==> src/rtl/bin2bcd_conv_pkg.sv <==
// Shared display codes and converter FSM encoding for the FND display path.
package bin2bcd_conv_pkg;

   // Codes the 7-segment decoder maps to a blank digit and a decimal point.
   localparam logic [3:0] BCD_BLANK = 4'hF;
   localparam logic [3:0] BCD_DOT   = 4'hE;

   typedef enum logic [1:0] {
      ST_IDLE   = 2'd0,
      ST_SHIFT  = 2'd1,
      ST_FINISH = 2'd2
   } state_t;

endpackage

==> src/rtl/bcd_add3.sv <==
// Double-dabble digit adjust: a digit of 5..9 gets +3 so the next left shift carries correctly.
module bcd_add3 (
   input  logic [3:0] i_dig,
   output logic [3:0] o_dig
);

   assign o_dig = (i_dig >= 4'd5) ? (i_dig + 4'd3) : i_dig;

endmodule

==> src/rtl/bin2bcd_conv.sv <==
// Sequential binary-to-BCD converter (shift-and-add-3), one bit per cycle, with
// overflow and optional leading-zero blanking for the display digits.
module bin2bcd_conv
   import bin2bcd_conv_pkg::*;
#(
   parameter int BIN_W    = 14,
   parameter int DIGITS   = 4,
   parameter bit LZ_BLANK = 1'b0
) (
   input  logic                  clk,
   input  logic                  reset,
   input  logic                  start,
   input  logic [BIN_W-1:0]      bin,
   output logic                  busy,
   output logic                  done,
   output logic [4*DIGITS-1:0]   bcd,
   output logic                  overflow
);

   localparam int          BCD_W   = 4 * DIGITS;
   localparam int          CNT_W   = $clog2(BIN_W + 1);
   localparam int unsigned MAX_VAL = 10**DIGITS - 1;

   state_t               r_state;
   state_t               w_next;
   logic [BIN_W-1:0]     r_bin;
   logic [BCD_W-1:0]     r_scratch;
   logic [CNT_W-1:0]     r_count;
   logic                 r_ovf;
   logic                 r_done;
   logic [BCD_W-1:0]     r_bcd;
   logic                 r_overflow;
   logic [BCD_W-1:0]     w_adj;
   logic [BCD_W-1:0]     w_blanked;
   logic                 w_lead;
   logic                 w_ovf_in;

   assign w_ovf_in = ({{(32-BIN_W){1'b0}}, bin} > MAX_VAL);

   for (genvar g = 0; g < DIGITS; g++) begin : g_adj
      bcd_add3 u_add3 (
         .i_dig (r_scratch[4*g +: 4]),
         .o_dig (w_adj[4*g +: 4])
      );
   end

   always_ff @(posedge clk) begin
      if (reset) r_state <= ST_IDLE;
      else       r_state <= w_next;
   end

   always_comb begin
      w_next = r_state;
      case (r_state)
         ST_IDLE:   if (start) w_next = ST_SHIFT;
         ST_SHIFT:  if (r_count == CNT_W'(BIN_W - 1)) w_next = ST_FINISH;
         ST_FINISH: w_next = ST_IDLE;
         default:   w_next = ST_IDLE;
      endcase
   end

   // Blank zeros above the first nonzero digit; the units digit always shows.
   always_comb begin
      w_blanked = r_scratch;
      w_lead    = 1'b1;
      if (LZ_BLANK) begin
         for (int i = DIGITS - 1; i >= 1; i--) begin
            if (w_lead && (r_scratch[4*i +: 4] == 4'h0)) w_blanked[4*i +: 4] = BCD_BLANK;
            else                                          w_lead = 1'b0;
         end
      end
   end

   always_ff @(posedge clk) begin
      if (reset) begin
         r_bin      <= '0;
         r_scratch  <= '0;
         r_count    <= '0;
         r_ovf      <= 1'b0;
         r_done     <= 1'b0;
         r_bcd      <= '0;
         r_overflow <= 1'b0;
      end else begin
         r_done <= 1'b0;
         case (r_state)
            ST_IDLE: begin
               if (start) begin
                  r_bin     <= bin;
                  r_scratch <= '0;
                  r_count   <= '0;
                  r_ovf     <= w_ovf_in;
               end
            end
            ST_SHIFT: begin
               // Bits leaving the top digit are dropped; overflow comes from the compare.
               r_scratch <= {w_adj[BCD_W-2:0], r_bin[BIN_W-1]};
               r_bin     <= {r_bin[BIN_W-2:0], 1'b0};
               r_count   <= r_count + 1'b1;
            end
            ST_FINISH: begin
               r_bcd      <= r_ovf ? {DIGITS{BCD_BLANK}} : w_blanked;
               r_overflow <= r_ovf;
               r_done     <= 1'b1;
            end
            default: ;
         endcase
      end
   end

   assign busy     = (r_state != ST_IDLE);
   assign done     = r_done;
   assign bcd      = r_bcd;
   assign overflow = r_overflow;

endmodule
==> config.mk <==
export PLATFORM = ihp-sg13g2
export DESIGN_NAME = bin2bcd_conv
export DESIGN_NICKNAME = d
export VERILOG_FILES = /design/src/rtl/bin2bcd_conv_pkg.sv /design/src/rtl/bcd_add3.sv /design/src/rtl/bin2bcd_conv.sv
export SDC_FILE = /design/constraint.sdc
export NUM_CORES = 1
export LEC_CHECK = 0
export ABC_AREA = 1
export BUFFER_PORTS_ARGS = -buffer_cell sg13g2_buf_2
export CAP_MARGIN = 20
export CELL_PAD_IN_SITES_DETAIL_PLACEMENT = 2
export CELL_PAD_IN_SITES_GLOBAL_PLACEMENT = 2
export CORE_ASPECT_RATIO = 1.25
export CORE_MARGIN = 17
export CORE_UTILIZATION = 38
export DETAILED_ROUTE_END_ITERATION = 8
export GPL_TIMING_DRIVEN = 0
export HOLD_SLACK_MARGIN = 0.06
export PLACE_DENSITY_LB_ADDON = 0.1
export SLEW_MARGIN = 20
export SYNTH_ARGS = -nofsm -noshare
export SYNTH_HDL_FRONTEND = slang
export SYNTH_SLANG_ARGS = --single-unit
==> constraint.sdc <==
create_clock -name clk -period 1.8 [get_ports clk]
set_clock_uncertainty 0.1 [all_clocks]
set_input_delay 0.09 -clock clk [delete_from_list [all_inputs] [get_ports clk]]
set_output_delay 0.09 -clock clk [all_outputs]
set_load 0.03 [all_outputs]
Word-level counts from Yosys, hierarchy flattened
Index checks and enable logic that the tools add are counted.

Logic and storage cells: 44. Flip-flop bits (word level): 55. Memory bits (read-only): 0. Memory bits (writable): 0. Memories kept: 0. Bits of input ports: 17. Output and inout bits: 19. Latch bits: 0.

Bitwise logic cells: 0. Div/mod/pow operators: 0. Multipliers: 0. Reduce and logical (&&, ||, !) cells: 6. Multiplexer cells: 15. Add/subtract/negate cells: 5. $lt $le $gt $ge: 5. Shift-type cells: 0. Eq/ne operators: 5.

Operator list (count): two-way mux 16 bit (2); case mux 16 bit (2 select lines) (1); case mux 14 bit (2 select lines) (1); >= comparator 4 x 3 -> 1 bit, second input constant (4); two-way mux 4 bit (4); greater-than comparator 14 bit, second input constant (1); two-way mux 14 bit (1); adder 4 x 2 -> 4 bit, second input constant (3); case mux 4 bit (2 select lines) (1); AND reduction 2 bit (3); adder 4 x 1 -> 4 bit, second input constant (1); == test 4 bit, second input constant (1); two-way mux 2 bit (2); != test 2 bit, second input constant (2); case mux 2 bit (2 select lines) (1); nonzero test 2 bit (2); adder 3 x 2 -> 3 bit, second input constant (1); two-way mux 3 bit (1); == test 2 x 1 -> 1 bit, second input constant (1); == test 2 bit, second input constant (1); zero test 2 bit (1); two-way mux 1 bit (1).

Longest topological paths before layout
Gate-level depths: netlist (run 1).

Word-level depth: 3. Depth in mapped cells: 9. Gate-level depth less buffers: 9.

Modules after synthesis
Synthesis (run 1) repeated with hierarchy kept, for this count alone.

Cells, all modules: 345. Area, all modules: 5375.5 µm².

By module, submodules not included: bin2bcd_conv (cells each 289, area an instance 4838.4 µm², times used 1); bcd_add3 (cells each 14, area an instance 134.3 µm², times used 4).

Least setup slack after synthesis (run 1)
OpenSTA, ideal clock, no wires.

Kind: register to register. From: register r_state[0]. To: register r_bin[13]. Cell stages (with the launch flop): 8. Buffers on the path: 0. Library setup time: 0.127 ns. Data required time: 1.573 ns. Arrival time: 0.795 ns. Slack: 0.778 ns. Cell sequence: dfrbpq_1 > inv_4 > nand2_2 > nor2_2 > nand2_2 > nor2b_2 > nor2_1 > o21ai_1.

Cells in the longest elaborated chain, start to end: 3.

Ends and longest elaborated chain: from (decl) (line bin2bcd_conv.sv:24) `state_t r_state;`; from (signal assigned) (line bin2bcd_conv.sv:49) `else r_state <= w_next;`; == test 2 x 1 -> 1 bit or zero test 2 bit (tied branches) (line bin2bcd_conv.sv:85) `case (r_state)`; nonzero test 2 bit (no source line) or != test 2 bit (tied branches); AND reduction 2 bit (no source line); to (signal assigned) (line bin2bcd_conv.sv:88) `r_bin <= bin;`; to (signal assigned) (line bin2bcd_conv.sv:97) `r_bin <= {r_bin[BIN_W-2:0], 1'b0};`; to (decl) (line bin2bcd_conv.sv:26) `logic [BIN_W-1:0] r_bin;`.

Several ways; a longest one is shown, not always the timed one. A chain may end at the register's enable or synchronous reset.

Worst setup path in the final report (run 1)
From: input start. To: register r_ovf.

Cells in the longest elaborated chain, start to end: 1.

Ends and longest elaborated chain: from (decl) (line bin2bcd_conv.sv:12) `input logic start,`; AND reduction 2 bit (no source line); to (signal assigned) (line bin2bcd_conv.sv:91) `r_ovf <= w_ovf_in;`; to (decl) (line bin2bcd_conv.sv:29) `logic r_ovf;`.

Every way passes these cells.

==> impl_metrics.yaml, run 1 <==
status:
  outcome: "complete, no violations"
synth:
  syn-instance-count: 303
  netlist-cell-type-count: 25
  synth-seq-area-share_pct: 56.3
  yosys_register_bits: 55
  avgSynthCellArea_um2: 15.8
  ys_warn_count: 1
  synth_area_um2: 4790
sta:
  fin_crit_sh_pct: 88.9
  hold_viol_final: 0
  period_needed_ns: 1.60
  setup_violations: 0
  worst_hold_slack_ns: 0.194
  drv_fanout: 0
  relSlewSlack_pct: 90.3
  fmax_mhz: 625
  setup_tns_ns: 0
  worst_pin_slew_ns: 0.243
  drv_slew: 0
  fin_ws_ns: 0.200
  rsz0062_at_grt: "no"
floorplan:
  die-area_um2: 21400
  start_util_pct: 39.7
  taps: 0
  coreArea_um2: 12100
  die_x_um: 134
  io_pins: 36
  floorplan.die.height_um: 160
  rows: 32
setup_path:
  timing.rr.end: "r_ovf"
  worstPathArrival_ns: 1.63
  critPathMaxFanout: 8
  endpoint_kind: "flip-flop"
  critical_path.startpoint: "start"
  required_ns: 1.83
  critPathLaunchType: "input port"
  ff2ff_setup_slack_ns: 0.21
  r2r_cells: 9
  regToRegStartpoint: "r_state[0]"
  worstSetupPathType: "in2reg"
clocking:
  clkSlewWorstSetupHoldPaths_ns: 0.05
  clock_path_buffers: 2
  cts_tree: "done"
  htree_levels: 3
  clkLatencyLatePin_ns: 0.24
  cts.sinks: 55
  cts_buffers: 9
  clockRootBuffer: "buf_4"
job:
  cap_violations: 0
hold_path:
  holdCritStartpoint: "r_bin[13]"
  min_to: "r_bin[13]"
  hold_depth: 2
  min_path_type: "reg2reg"
global_route:
  grt_use_metal2_pct: 20.9
  grt_start_max_net_pins: 9
  grt_pass1_wl_mm: 17.8
  grt_pass1_vias: 2612
  gr-usage-metal4_pct: 0
  grtUsagemetal3_pct: 10.0
  grt.total_usage_pct: 7.45
  top_usage_layer: "Metal2"
  grt-ovfl-total: 0
  antenna_found_initial: 0
placed_design:
  port_buffers: 34
  place_congestion: 0.481
  post-place-ws_ns: 0.312
  dp_hpwl_mm: 8.32
finish:
  finish.utilization_pct: 50.0
  synthToLayoutAreaGrowth_pct: 26.1
  final_cell_mix: "nand2_1 (68), dfrbpq_1 (55), tiehi (55)"
  drive_gt1_share_pct: 14.7
  n_antenna_cell: 0
  mostFrequentLayoutCell: "nand2_1"
  nets: 452
route:
  totalWireLength_mm: 10.8
  drc: 0
  via_per_inst: 5.33
  ant_nets: 0
  drt_iter0_drc: 127
  num_vias: 2314
  wire_per_inst_um: 24.9
  drt_pass1_iterations: 4
pwr:
  p_per_area_nw_per_um2: 386
  ir_worst_vdd_uv: 6710
  p_leak_nw: 391
cell usage after synthesis:
master / count / area, um^2
o21ai_1: 48 / 435
nor2_2: 5 / 54.4
nand3_1: 20 / 181
nand4_1: 1 / 10.9
tiehi: 1 / 7.26
buf_1: 2 / 14.5
nor2b_2: 1 / 12.7
nand2_2: 3 / 32.7
inv_1: 29 / 158
a21oi_1: 25 / 227
buf_8: 2 / 47.2
xnor2_1: 4 / 58.1
a22oi_1: 5 / 54.2
nor4_1: 2 / 21.8
nand3b_1: 3 / 38.1
buf_4: 1 / 14.5
dfrbpq_1: 55 / 2690
nor2_1: 11 / 79.8
inv_2: 2 / 14.5
nor2b_1: 3 / 27.2
inv_4: 2 / 21.8
nand2_1: 68 / 494
nor3_1: 3 / 27.2
buf_2: 5 / 45.4
nand2b_1: 2 / 18.1
area by class of cell:
type / count / area [um^2]
plain buffers: 10 / 122
clock buffers: 9 / 131
clock inverters: 1 / 5.44
fillers: 812 / 6040
inverters: 33 / 194
multi-input cells: 204 / 1770
flip-flops and latches: 55 / 2690
tie cells: 55 / 399
repair buffers: 67 / 720
how the worst max path moves through the flow:
stage	endpoint	slack, ns	cells past startpoint
global route	r_ovf	0.06	9
floorplan	r_bin[13]	0.78	7
global placement	r_scratch[3]	0.62	5
finish	r_ovf	0.20	10
CTS	r_ovf	0.18	9
detailed placement	r_scratch[7]	0.31	7
report_power, final:
part / internal, mW / switching [mW]
Sequential: 1.69 / 0.0128
Combinational: 0.0713 / 0.107
Clock: 0.186 / 0.269
Total: 1.94 / 0.389
metrics by stage:
step                      instance area (um^2)  std cells  power, mW
after floorplan                           5180        357       1.81
after global placement                    5490        391       1.86
after detailed placement                  5590        405       1.88
after CTS                                 6040        434       2.35
after global routing                      6040        434       2.42
final                                     6040        434       2.33
kinds of logic (layout without fill, tap and decap cells):
logic type      Yosys count  after routing  synth area share (%)
xor+xnor                  4              4                  1.21
compound gates           78             78                  15.0
simple gates            122            122                  20.8
flops                    55             55                  56.3
buf+inv                  43            120                  6.59
other cells               1             55                 0.152
registers in the layout, summed over array words and instances (netlist names):
register   flops
bcd           16
r_scratch     16
r_bin         14
r_count        4
r_state        2
done           1
overflow       1
r_ovf          1
critical path: stages:
cell and delay, ns:
dlygate4sd3_1 0.34, buf_2 0.08, inv_1 0.05, nor2_2 0.09, buf_1 0.22, nand2_2 0.19
nor2b_2 0.10, nand2_1 0.06, dlygate4sd3_1 0.38, nand2_1 0.03
per-layer routing:
| layer | wire [um] | up-vias | part of all wire, % |
|---|---|---|---|
| Metal5 | 0 | - | 0 |
| Metal4 | 161 | 0 | 1.5 |
| Metal1 | - | 1256 | - |
| Metal3 | 4080 | 29 | 38 |
| Metal2 | 6570 | 1029 | 61 |
what timing repair did:
| item | in CTS | in global routing |
|---|---|---|
| hold buffers | 19 | 0 |
| setup buffers | 0 | 0 |
| gates resized for setup | 0 | 0 |
| hold endpoints to repair | 18 | 0 |
(Power assumes the default switching activity.)
==> run 2, diff against run 1 <==
- ABC_AREA: 1 -> unset
- SLEW_MARGIN: 20 -> 0
==> impl_metrics.yaml, run 2 <==
status:
  outcome: "complete, no violations"
floorplan:
  floorplan.die.height_um: 161
  start_util_pct: 38.9
  die_x_um: 135
  rows: 33
  io_pins: 36
  coreArea_um2: 12600
  taps: 0
  die-area_um2: 21800
clocking:
  clkLatencyLatePin_ns: 0.25
  cts_buffers: 9
  clockRootBuffer: "buf_4"
  clkSlewWorstSetupHoldPaths_ns: 0.05
  cts.sinks: 55
  cts_tree: "done"
  clock_path_buffers: 2
  cts_setup_buffers: 0
  htree_levels: 3
synth:
  yosys_register_bits: 55
  synth_common_cells: "dfrbpq_1 (55), nor3_1 (36), nor2_1 (35)"
  synth-seq-area-share_pct: 55.1
  synth_compound_area_share_pct: 14.3
  netlist-cell-type-count: 25
  yosys.area_share.simple_pct: 23.0
  synth_ff_type: "dfrbpq_1"
  synthTopCellsByArea: "dfrbpq_1 (55%), nor3_1 (6.7%), o21ai_1 (6.3%), nor2_1 (5.2%), a22oi_1 (5.1%)"
  ys_warn_count: 1
  synth_xor_area_share_pct: 0.891
  synth.most_common_cell: "dfrbpq_1"
  muxShareOfSynthArea_pct: 0
  yosysTopAreaCellShare_pct: 55.1
  syn-instance-count: 295
  yosys.area.top_type: "dfrbpq_1"
  synth_area_um2: 4890
  avgSynthCellArea_um2: 16.6
  synth_comb_area_leader: "simple AND/OR/NAND/NOR gates"
placed_design:
  dp_hpwl_mm: 8.38
  port_buffers: 34
  placed_area_um2: 5710
  place_congestion: 0.489
  post-place-ws_ns: 0.317
  placedCellCount: 400
route:
  drt_iter0_drc: 163
  totalWireLength_mm: 11.2
  ant_nets: 0
  num_vias: 2410
  drt_pass1_iterations: 4
  via_per_inst: 5.64
  drc: 0
  wire_per_inst_um: 26.2
setup_path:
  required_ns: 1.83
  ff2ff_setup_slack_ns: 0.1
  worstPathArrival_ns: 1.73
  critPathLaunchType: "flip-flop"
  critPathMaxFanout: 8
  endpoint_kind: "flip-flop"
  worstSetupPathType: "reg2reg"
sta:
  relSlewSlack_pct: 89.4
  setup_tns_ns: 0
  fmax_mhz: 588
  hold_viol_final: 0
  drv_slew: 0
  fin_ws_ns: 0.0983
  period_needed_ns: 1.70
  drv_fanout: 0
  rsz0062_at_grt: "no"
  worst_pin_slew_ns: 0.266
  setup_violations: 0
  fin_crit_sh_pct: 94.5
finish:
  drive_gt1_share_pct: 14.3
  synthToLayoutAreaGrowth_pct: 25.5
  nets: 445
  n_antenna_cell: 0
  fin_cells: 427
  final_cell_mix: "dfrbpq_1 (55), tiehi (55), buf_2 (38)"
  final_area_um2: 6130
global_route:
  antenna_found_initial: 0
  grt.total_usage_pct: 7.47
  grt-ovfl-total: 0
  grt_pass1_wl_mm: 17.9
  grt_start_max_net_pins: 9
  grt_pass1_vias: 2637
pwr:
  p_per_area_nw_per_um2: 381
  p_leak_nw: 422
  ir_worst_vdd_uv: 5720
  power_mw: 2.34
job:
  cap_violations: 0
hold_path:
  min_path_type: "in2reg"
[run 2: cell count changes after synthesis, sizes merged, moves of 11 or more]
cell	previous run	this run
nand2	71	23
nor3	3	36
inv	33	12
nor2	16	36
a22oi	5	23
o21ai	48	34
a21oi	25	12
nand3	20	9
[run 2: kinds of logic after synthesis]
kind of cell           count (synthesis)
AO/OA/AOI/OAI                         71
XOR/XNOR                               3
buffers and inverters                 32
flip-flops                            55
other                                  1
AND/OR/NAND/NOR                      133
[run 2: power breakdown]
group          internal (mW)  switching (mW)  total (mW)
clock network          0.186           0.266       0.453
registers               1.68          0.0118        1.69
logic                 0.0816           0.107       0.189
total                   1.95           0.385        2.34
[run 2: worst max-delay path, cell delays in order (launching register included)]
cell and delay [ns]:
dfrbpq_1 0.20, buf_4 0.09, buf_2 0.13, nor3_2 0.12
nand3_1 0.09, dlygate4sd3_1 0.40, o21ai_1 0.09, dlygate4sd3_1 0.37
[run 2: final timing paths]
check | end | from | cells past startpoint
worst max-delay path | r_ovf | r_state[1] | 7
worst min-delay path | r_bin[8] | start | 4
worst max register to register | r_ovf | r_state[1] | 7
worst min register to register | r_bin[9] | r_bin[9] | 2
[run 2: timing repair]
action,CTS,global route
hold buffers,17,0
hold endpoints to repair,21,0
setup endpoints to repair,0,1
resized for setup,0,2
[run 2: stage by stage]
step / hold WS [ns] / util, %
6_report: 0.0894 / 48.8
5_1_grt: 0.0923 / 48.8
4_1_cts: 0.0819 / 48.7
3_5_place_dp: 0.177 / 45.4
3_3_place_gp: 0.174 / 44.4
2_1_floorplan: 0.106 / -
[run 2: cell type report]
cell class | count | area (um^2)
flip-flops and latches | 55 | 2690
inverters | 12 | 67.1
tie cells | 55 | 399
clock buffers | 9 | 131
plain buffers | 20 | 254
multi-input cells | 207 | 1870
clock inverters | 1 | 5.44
fillers | 820 | 6440
repair buffers | 68 | 711
[run 2: layer usage]
layer	share of wire, %	vias to the layer above	wire [um]	GRT usage, %
Metal1	-	1277	-	-
Metal5	0	-	0	0
Metal4	0.92	0	103	0
Metal3	38	25	4240	9.95
Metal2	61	1108	6840	21.0
==> run 3, diff against run 2 <==
- clock period: 1.8 -> 2.2 ns (I/O delays scaled with it)
==> impl_metrics.yaml, run 3 (same netlist as run 2, synthesis figures left out) <==
status:
  outcome: "complete, no violations"
finish:
  n_antenna_cell: 0
  synthToLayoutAreaGrowth_pct: 25.0
  fillers: 824
  final_cell_mix: "dfrbpq_1 (55), tiehi (55), buf_2 (37)"
  nets: 444
  drive_gt1_share_pct: 13.8
  final_area_um2: 6110
  fin_cells: 426
setup_path:
  critPathMaxStageDelay_ns: 0.40
  regToRegStartpoint: "r_state[1]"
  timing.rr.end: "r_ovf"
  path_buf_inv: 4
  r2r_cells: 7
  slowest_stage: "dlygate4sd3_1"
  endpoint_kind: "flip-flop"
  critPathMaxFanout: 8
  cp_top_family: "buffers and inverters"
  worstPathArrival_ns: 1.82
  worstSetupPathType: "reg2reg"
  critPathLaunchType: "flip-flop"
  required_ns: 2.23
  ff2ff_setup_slack_ns: 0.41
  cpMostUsedCell: "dlygate4sd3_1"
  crit_chain: "buf_4, buf_1, nor3_1, nand3_1, dlygate4sd3_1, o21ai_1, dlygate4sd3_1"
clocking:
  cts_buffers: 9
  cts_setup_buffers: 0
  clkLatencyLatePin_ns: 0.25
  clockRootBuffer: "buf_4"
  clock_path_buffers: 2
  cts_tree: "done"
  cts_resized: 0
  cts.sinks: 55
  clkSlewWorstSetupHoldPaths_ns: 0.05
  htree_levels: 3
floorplan:
  io_pins: 36
  rows: 33
  die_x_um: 135
  taps: 0
  floorplan.die.height_um: 161
  die-area_um2: 21800
  start_util_pct: 38.9
  coreArea_um2: 12600
placed_design:
  dp_hpwl_mm: 8.38
  placedCellCount: 400
  port_buffers: 34
  place_congestion: 0.489
  placed_area_um2: 5710
sta:
  worst_pin_slew_ns: 0.261
  drv_slew: 0
  rsz0062_at_grt: "no"
  setup_tns_ns: 0
  relSlewSlack_pct: 89.6
  fmax_mhz: 559
  hold_viol_final: 0
  fin_crit_sh_pct: 81.4
  period_needed_ns: 1.79
  worst_hold_slack_ns: 0.0832
  drv_fanout: 0
  setup_violations: 0
pwr:
  p_per_area_nw_per_um2: 313
  power_frac_clock_pct: 19.5
  combPwrFrac_pct: 8.0
  pwr-share-seq_pct: 72.5
  p_int_mw: 1.59
  ir_worst_vdd_uv: 4690
  power.share.switching_pct: 16.6
  power.switching_uw: 316
  power_mw: 1.91
  p_leak_nw: 423
route:
  ant_nets: 0
  wl_metal2_mm: 6.67
  drt_iter0_drc: 174
  drt_pass1_iterations: 4
  wl_metal4_um: 254
  drc: 0
  via_per_inst: 5.57
  totalWireLength_mm: 11.1
  wire_per_inst_um: 26.2
  num_vias: 2373
  route.metal3.wl_mm: 4.22
hold_path:
  min_to: "r_bin[12]"
  min_path_type: "in2reg"
  hold_depth: 4
  holdCritStartpoint: "bin[12]"
global_route:
  grt_pass1_vias: 2621
  grt_pass1_wl_mm: 17.8
  grt_start_max_net_pins: 9
  grt-ovfl-total: 0
  grt.total_usage_pct: 7.45
  antenna_found_initial: 0
job:
  cap_violations: 0
[run 3: power groups by stage]
stage	Sequential, mW	Combinational (mW)	Clock, mW
floorplan	1.40	0.0844	0
global placement	1.41	0.119	0
detailed placement	1.41	0.132	0
CTS	1.38	0.150	0.389
global route	1.38	0.169	0.425
finish	1.39	0.152	0.373
[run 3: what timing repair did]
| action | CTS | global route |
|---|---|---|
| endpoints found under the hold margin | 18 | 0 |
| hold buffers | 16 | 0 |
| endpoints found under the setup margin | 0 | 0 |
[run 3: area by class of cell]
| cell class | count | area [um^2] | share of cell area (%) |
|---|---|---|---|
| timing repair buffer | 67 | 693 | 11.3 |
| sequential | 55 | 2690 | 44.1 |
| clock buffer | 9 | 131 | 2.14 |
| clock inverter | 1 | 5.44 | 0.0891 |
| inverter | 12 | 67.1 | 1.10 |
| multi-input combinational | 207 | 1870 | 30.5 |
| tie | 55 | 399 | 6.53 |
| buffer | 20 | 254 | 4.16 |
[run 3: tightest hold or removal path: stages]
cell and delay (ns):
buf_2 0.06, nor2b_1 0.07, a22oi_1 0.08, o21ai_1 0.07
[run 3: layer usage]
metal | up-vias | GRT usage (%) | share of wire [%]
Metal4 | 0 | 0 | 2.3
Metal1 | 1277 | - | -
Metal5 | - | 0 | 0
Metal3 | 27 | 9.90 | 38
Metal2 | 1069 | 21.0 | 60
[run 3: worst max-delay path by stage]
| stage | from | end | slack (ns) | depth (start not counted) |
|---|---|---|---|---|
| detailed placement | r_state[1] | bcd[1] | 0.72 | 9 |
| CTS | r_state[1] | r_ovf | 0.42 | 7 |
| finish | r_state[1] | r_ovf | 0.41 | 7 |
| global placement | r_state[1] | r_bin[6] | 1.12 | 6 |
| floorplan | r_state[0] | r_scratch[14] | 1.23 | 6 |
| global route | r_state[1] | r_ovf | 0.31 | 7 |
[run 3: stage by stage]
step,util [%],worst slack (ns)
finish,48.6,0.410
global route,48.6,0.306
CTS,48.6,0.418
detailed placement,45.4,0.717
global placement,44.4,1.12
floorplan,-,1.23
